<file path="src/rtl/ex_fsm_multi.sv">
// ex_fsm_multi
//   Multi-channel A/K1/K2 sequence detector. Each channel debounces its level
//   input, follows a high-low-high-low sequence and emits programmable-width
//   K2 (second rising level) and K1 (sequence complete) pulses. Channels are
//   fully independent.
//
//   Optional build macro: EX_FSM_CNT_EN adds a saturating per-channel count of
//   completed sequences (cnt_o) with a synchronous clear (cnt_clr_i).
//
// Ports
//   clk_i      system clock, rising edge
//   rst_i      asynchronous active-high reset
//   a_i        [CH]        per-channel level inputs
//   k1_o       [CH]        K1 pulse, sequence complete
//   k2_o       [CH]        K2 pulse, second rising level seen
//   state_o    [2*CH]      channel n state code at [2n+1:2n]
//   cnt_clr_i              clear all sequence counters   (EX_FSM_CNT_EN only)
//   cnt_o      [CNT_W*CH]  completed-sequence counts      (EX_FSM_CNT_EN only)
//
// State | meaning
// ------+-----------------------------------------------
// IDLE  | waiting for the first high level
// START | first high seen, waiting for it to drop
// STOP  | first low seen, waiting for the second high
// CLEAR | second high seen (K2 fired), waiting for low
module ex_fsm_multi #(
  parameter int unsigned CH         = 2,
  parameter int unsigned DEB_CYCLES = 2,
  parameter int unsigned PULSE_W    = 1,
  parameter int unsigned CNT_W      = 8
) (
  input  logic              clk_i,
  input  logic              rst_i,
  input  logic [CH-1:0]     a_i,
  output logic [CH-1:0]     k1_o,
  output logic [CH-1:0]     k2_o,
  output logic [2*CH-1:0]   state_o
`ifdef EX_FSM_CNT_EN
  ,
  input  logic              cnt_clr_i,
  output logic [CNT_W*CH-1:0] cnt_o
`endif
);

  typedef enum logic [1:0] {
    IDLE  = 2'd0,
    START = 2'd1,
    STOP  = 2'd2,
    CLEAR = 2'd3
  } state_t;

  localparam int unsigned DC_W = $clog2(DEB_CYCLES) + 1;
  localparam int unsigned PC_W = $clog2(PULSE_W) + 1;
  localparam logic [DC_W-1:0] DC_LAST = DC_W'(DEB_CYCLES - 1);
  localparam logic [PC_W-1:0] PC_LOAD = PC_W'(PULSE_W - 1);

  if (CH < 1 || CH > 32 || DEB_CYCLES < 1 || PULSE_W < 1 || CNT_W < 1) begin : g_param_check
    $error("ex_fsm_multi: illegal parameter value");
  end

  for (genvar ch = 0; ch < CH; ch++) begin : g_ch
    logic            a_f_q, a_f_d;
    logic [DC_W-1:0] dc_q, dc_d;
    state_t          state_q, state_d;
    logic            fire_k1, fire_k2;
    logic            k1_q, k1_d, k2_q, k2_d;
    // Remaining high cycles after the current one; terminal count is zero.
    logic [PC_W-1:0] k1_left_q, k1_left_d, k2_left_q, k2_left_d;

    always_ff @(posedge clk_i or posedge rst_i) begin
      if (rst_i) begin
        a_f_q     <= 1'b0;
        dc_q      <= '0;
        state_q   <= IDLE;
        k1_q      <= 1'b0;
        k2_q      <= 1'b0;
        k1_left_q <= '0;
        k2_left_q <= '0;
      end else begin
        a_f_q     <= a_f_d;
        dc_q      <= dc_d;
        state_q   <= state_d;
        k1_q      <= k1_d;
        k2_q      <= k2_d;
        k1_left_q <= k1_left_d;
        k2_left_q <= k2_left_d;
      end
    end

    // Filter follows the input only after it has differed for DEB_CYCLES edges.
    always_comb begin
      a_f_d = a_f_q;
      dc_d  = '0;
      if (a_i[ch] != a_f_q) begin
        if (dc_q == DC_LAST) begin
          a_f_d = a_i[ch];
        end else begin
          dc_d = dc_q + 1'b1;
        end
      end
    end

    always_comb begin
      state_d = state_q;
      fire_k1 = 1'b0;
      fire_k2 = 1'b0;
      case (state_q)
        IDLE:  if (a_f_q)  state_d = START;
        START: if (!a_f_q) state_d = STOP;
        STOP:  if (a_f_q) begin
                 state_d = CLEAR;
                 fire_k2 = 1'b1;
               end
        CLEAR: if (!a_f_q) begin
                 state_d = IDLE;
                 fire_k1 = 1'b1;
               end
        default: state_d = IDLE;
      endcase
    end

    // A firing reloads the down-counter, so a retrigger extends the pulse.
    always_comb begin
      k1_d      = k1_q;
      k1_left_d = k1_left_q;
      k2_d      = k2_q;
      k2_left_d = k2_left_q;
      if (fire_k1) begin
        k1_d      = 1'b1;
        k1_left_d = PC_LOAD;
      end else if (k1_q) begin
        if (k1_left_q == '0) k1_d = 1'b0;
        else                 k1_left_d = k1_left_q - 1'b1;
      end
      if (fire_k2) begin
        k2_d      = 1'b1;
        k2_left_d = PC_LOAD;
      end else if (k2_q) begin
        if (k2_left_q == '0) k2_d = 1'b0;
        else                 k2_left_d = k2_left_q - 1'b1;
      end
    end

    assign k1_o[ch]           = k1_q;
    assign k2_o[ch]           = k2_q;
    assign state_o[2*ch +: 2] = state_q;

`ifdef EX_FSM_CNT_EN
    logic [CNT_W-1:0] cnt_q, cnt_d;

    // Clear wins over a same-edge increment; the count saturates.
    always_comb begin
      cnt_d = cnt_q;
      if (cnt_clr_i) begin
        cnt_d = '0;
      end else if (fire_k1 && (cnt_q != {CNT_W{1'b1}})) begin
        cnt_d = cnt_q + 1'b1;
      end
    end

    always_ff @(posedge clk_i or posedge rst_i) begin
      if (rst_i) cnt_q <= '0;
      else       cnt_q <= cnt_d;
    end

    assign cnt_o[CNT_W*ch +: CNT_W] = cnt_q;
`endif
  end

endmodule

</file>
<file path="config.mk">
export PLATFORM = ihp-sg13g2
export DESIGN_NAME = ex_fsm_multi
export DESIGN_NICKNAME = d
export VERILOG_FILES = /design/src/rtl/ex_fsm_multi.sv
export SDC_FILE = /design/constraint.sdc
export NUM_CORES = 1
export LEC_CHECK = 0
export BUFFER_PORTS_ARGS = -buffer_cell sg13g2_buf_2
export CAP_MARGIN = 5
export CORE_AREA = 22 22 85 88
export DETAILED_ROUTE_END_ITERATION = 10
export DIE_AREA = 0 0 107 110
export PLACE_DENSITY_LB_ADDON = 0.08
export RECOVER_POWER = 50
export SETUP_SLACK_MARGIN = 0.2
export SYNTH_ARGS = -nofsm -noshare
export SYNTH_HDL_FRONTEND = slang
export SYNTH_SLANG_ARGS = --single-unit
</file>
<file path="constraint.sdc">
create_clock -name clk_i -period 0.8 [get_ports clk_i]
set_input_delay 0.12 -clock clk_i [delete_from_list [all_inputs] [get_ports clk_i]]
set_output_delay 0.12 -clock clk_i [all_outputs]
set_load 0.03 [all_outputs]
</file>
==> results_dict.tcl <==
set metrics [dict create \
    slowest_delay_ps 210 \
    period_share 0.726 \
    hold_path.class "primary input to register" \
    syn-num-nets 49 \
    coreArea_sq_mm 0.00404 \
    final_max_slew_viol_count 0 \
    holdWs_ps 147 \
    power.static_leakage_uw 0.184 \
    worstSetupStartpointType "register" \
    rows 17 \
    reg2reg_depth 2 \
    seqCellArea_sq_um 699 \
    drtAntennaViolNets 0 \
    drt_iter0_markers 4 \
    nNetsFinal 66 \
    grt_overflow_total 0 \
    yosysWarningCount 1 \
    status "finished, final reports clean" \
    arrival_ps 460 \
    drv_fanout 0 \
    numPortBuffers 11 \
    tns_ps 0 \
    die-area_sq_mm 0.0118 \
    syn_inst 45 \
    vias_per_cell 4.97 \
    routed_wl_mm 1.27 \
    critPathTopFamily "flip-flops" \
    taps 0 \
    critPathCapture "state_o[2]" \
    ir_drop_mv 3.85 \
    critPathRequiredTime_ps 680 \
    fill_cells 269 \
    routedWlPerCell_um 21.2 \
    antenna_cells 0 \
    path_clk_slew_ps 70 \
    dpl_cell_area_sq_mm 0.00104 \
    max_slew_margin 0.925 \
    avgSynthCellArea_sq_um 21.6 \
    path_max_fanout 2 \
    cp_slowest_cell "dfrbpq_2" \
    syn_area_sq_um 971 \
    die_w_um 107 \
    dr_wl_metal4_um 8 \
    r2r-end "g_ch[1].a_f_q$_DFFE_PP0P_" \
    skew_ps 0.136 \
    remaining_drc_errors 0 \
    cts-hold-fix-buffers 0 \
    start_util 0.240 \
    multiInputGateArea_sq_um 203 \
    synth_xor_area_frac 0.0598 \
    synthMuxAreaShare 0.0374 \
    wl_metal2_um 716 \
    h-tree-depth 1 \
    clock_latency_ps 170 \
    final_core_util 0.307 \
    fmax_mhz 1720 \
    numCtsBuffers 3 \
    grt_pass1_wl_mm 1.89 \
    hold_viol_final 0 \
    worst-path-stages 1 \
    clk_path_buf_depth 2 \
    firstDrtPassIters 2 \
    cts_root_buf "buf_2" \
    power.density_mw_per_mm2 2080 \
    setup.worst_path.end_class "primary output" \
    antenna_found_initial 0 \
    grt_max_degree 8 \
    r2r_start "g_ch[1].dc_q[0]$_DFF_PP0_" \
    drive_gt1_frac 0.433 \
    rrSetupSlack_ps 220 \
    place_congestion 0.465 \
    grt_pass1_vias 304 \
    critPathKind "register to primary output" \
    path_buf_inv 1 \
    layout_commonest_cell "buf_2" \
    cts_sinks 14 \
    cts_tree "built" \
    design_area_sq_mm 0.00124 \
    rsz0062_at_grt "yes" \
    grtUsageTotal 0.0161 \
    crit_start "g_ch[1].state_q[0]$_DFFE_PP0P_" \
    syn2layout_area_growth_pct 27.7 \
    pin_count 12 \
    drv_cap 0 \
    synth-simple-area-share 0.112 \
    setup_viol 0 \
    min_period_ps 581 \
    hpwl_mm 1.01 \
    p_total_uw 2570 \
    tightestPinTransition_ps 187 \
    ys_ff_latch 14 \
    yosysSeqAreaShare 0.707 \
    die_h_um 110 \
    final_cell_mix "9 x buf_2, 8 x buf_8, 7 x inv_1, 7 x dfrbpq_1, 7 x dfrbpq_2" \
    synth_comb_area_leader "simple AND/OR/NAND/NOR gates" \
    synth.distinct_cells 9 \
    num_vias 298 \
    synth_compound_area_frac 0 \
    metal3WireLength_um 543 \
    worstPathCellList "buf_8" \
]
## area by class of cell
type                    count  share of cell area
flip-flops and latches     14               0.564
repair buffers             18               0.220
multi-input cells          18               0.164
inverters                   7              0.0307
clock buffers               3              0.0220
## kinds of logic (layout without fill, tap and decap cells)
kind of cell	after synthesis	in the layout
buf+inv	13	28
mux	2	2
xor+xnor	4	4
simple gates	12	12
flops	14	14
## metal layers
layer,GRT usage,vias up,part of all wire
Metal1,-,172,-
Metal2,0.0417,124,0.56
Metal3,0.0245,2,0.43
Metal4,0,0,0.0063
Metal5,0,-,0
## cell usage after synthesis
master,number,area share
dfrbpq_1,14,0.71
inv_1,7,0.039
buf_1,6,0.045
nor2_1,4,0.030
nor3_1,4,0.037
xnor2_1,4,0.060
mux2_1,2,0.037
nand2b_1,2,0.019
nor2b_2,2,0.026
## per-stage QoR
| stage | cells | setup slack (ps) |
|---|---|---|
| 2_1_floorplan | 45 | 221 |
| 3_3_place_gp | 52 | 233 |
| 3_5_place_dp | 52 | 215 |
| 4_1_cts | 59 | 191 |
| 5_1_grt | 60 | 181 |
| 6_report | 60 | 219 |
## worst register-to-register path, stage delays in order, from the launching register on
cell,delay (ps)
dfrbpq_2,210
nor2b_2,110
mux2_1,160
## flip-flops by register name, indices dropped and copies added, names as in the netlist
signal	count
g_ch.state_q	4
g_ch.dc_q	4
g_ch.k2_q	2
g_ch.a_f_q	2
g_ch.k1_q	2
## worst min-delay path by stage
stage	end	cells past startpoint	startpoint	slack [ps]
2_1_floorplan	g_ch[0].dc_q[0]$_DFF_PP0_	1	g_ch[0].dc_q[0]$_DFF_PP0_	240
3_3_place_gp	g_ch[1].state_q[0]$_DFFE_PP0P_	0	g_ch[1].a_f_q$_DFFE_PP0P_	240
3_5_place_dp	g_ch[0].state_q[0]$_DFFE_PP0P_	0	g_ch[0].a_f_q$_DFFE_PP0P_	250
4_1_cts	g_ch[1].a_f_q$_DFFE_PP0P_	2	a_i[1]	140
5_1_grt	g_ch[1].a_f_q$_DFFE_PP0P_	2	a_i[1]	130
6_report	g_ch[0].a_f_q$_DFFE_PP0P_	2	a_i[0]	150
## what timing repair did
action / 4_1_cts / 5_1_grt
endpoints found under the setup margin: 5 / 15
pin swaps: 0 / 2
resized for setup: 10 / 18
endpoints found under the hold margin: 0 / 0
setup buffers: 4 / 1
## report_power, final
| group | switching, uW | total [uW] | internal [uW] |
|---|---|---|---|
| combinational | 347 | 886 | 538 |
| clock | 122 | 197 | 75.3 |
| sequential | 135 | 1490 | 1350 |
Power figures use the tool's default switching activity.
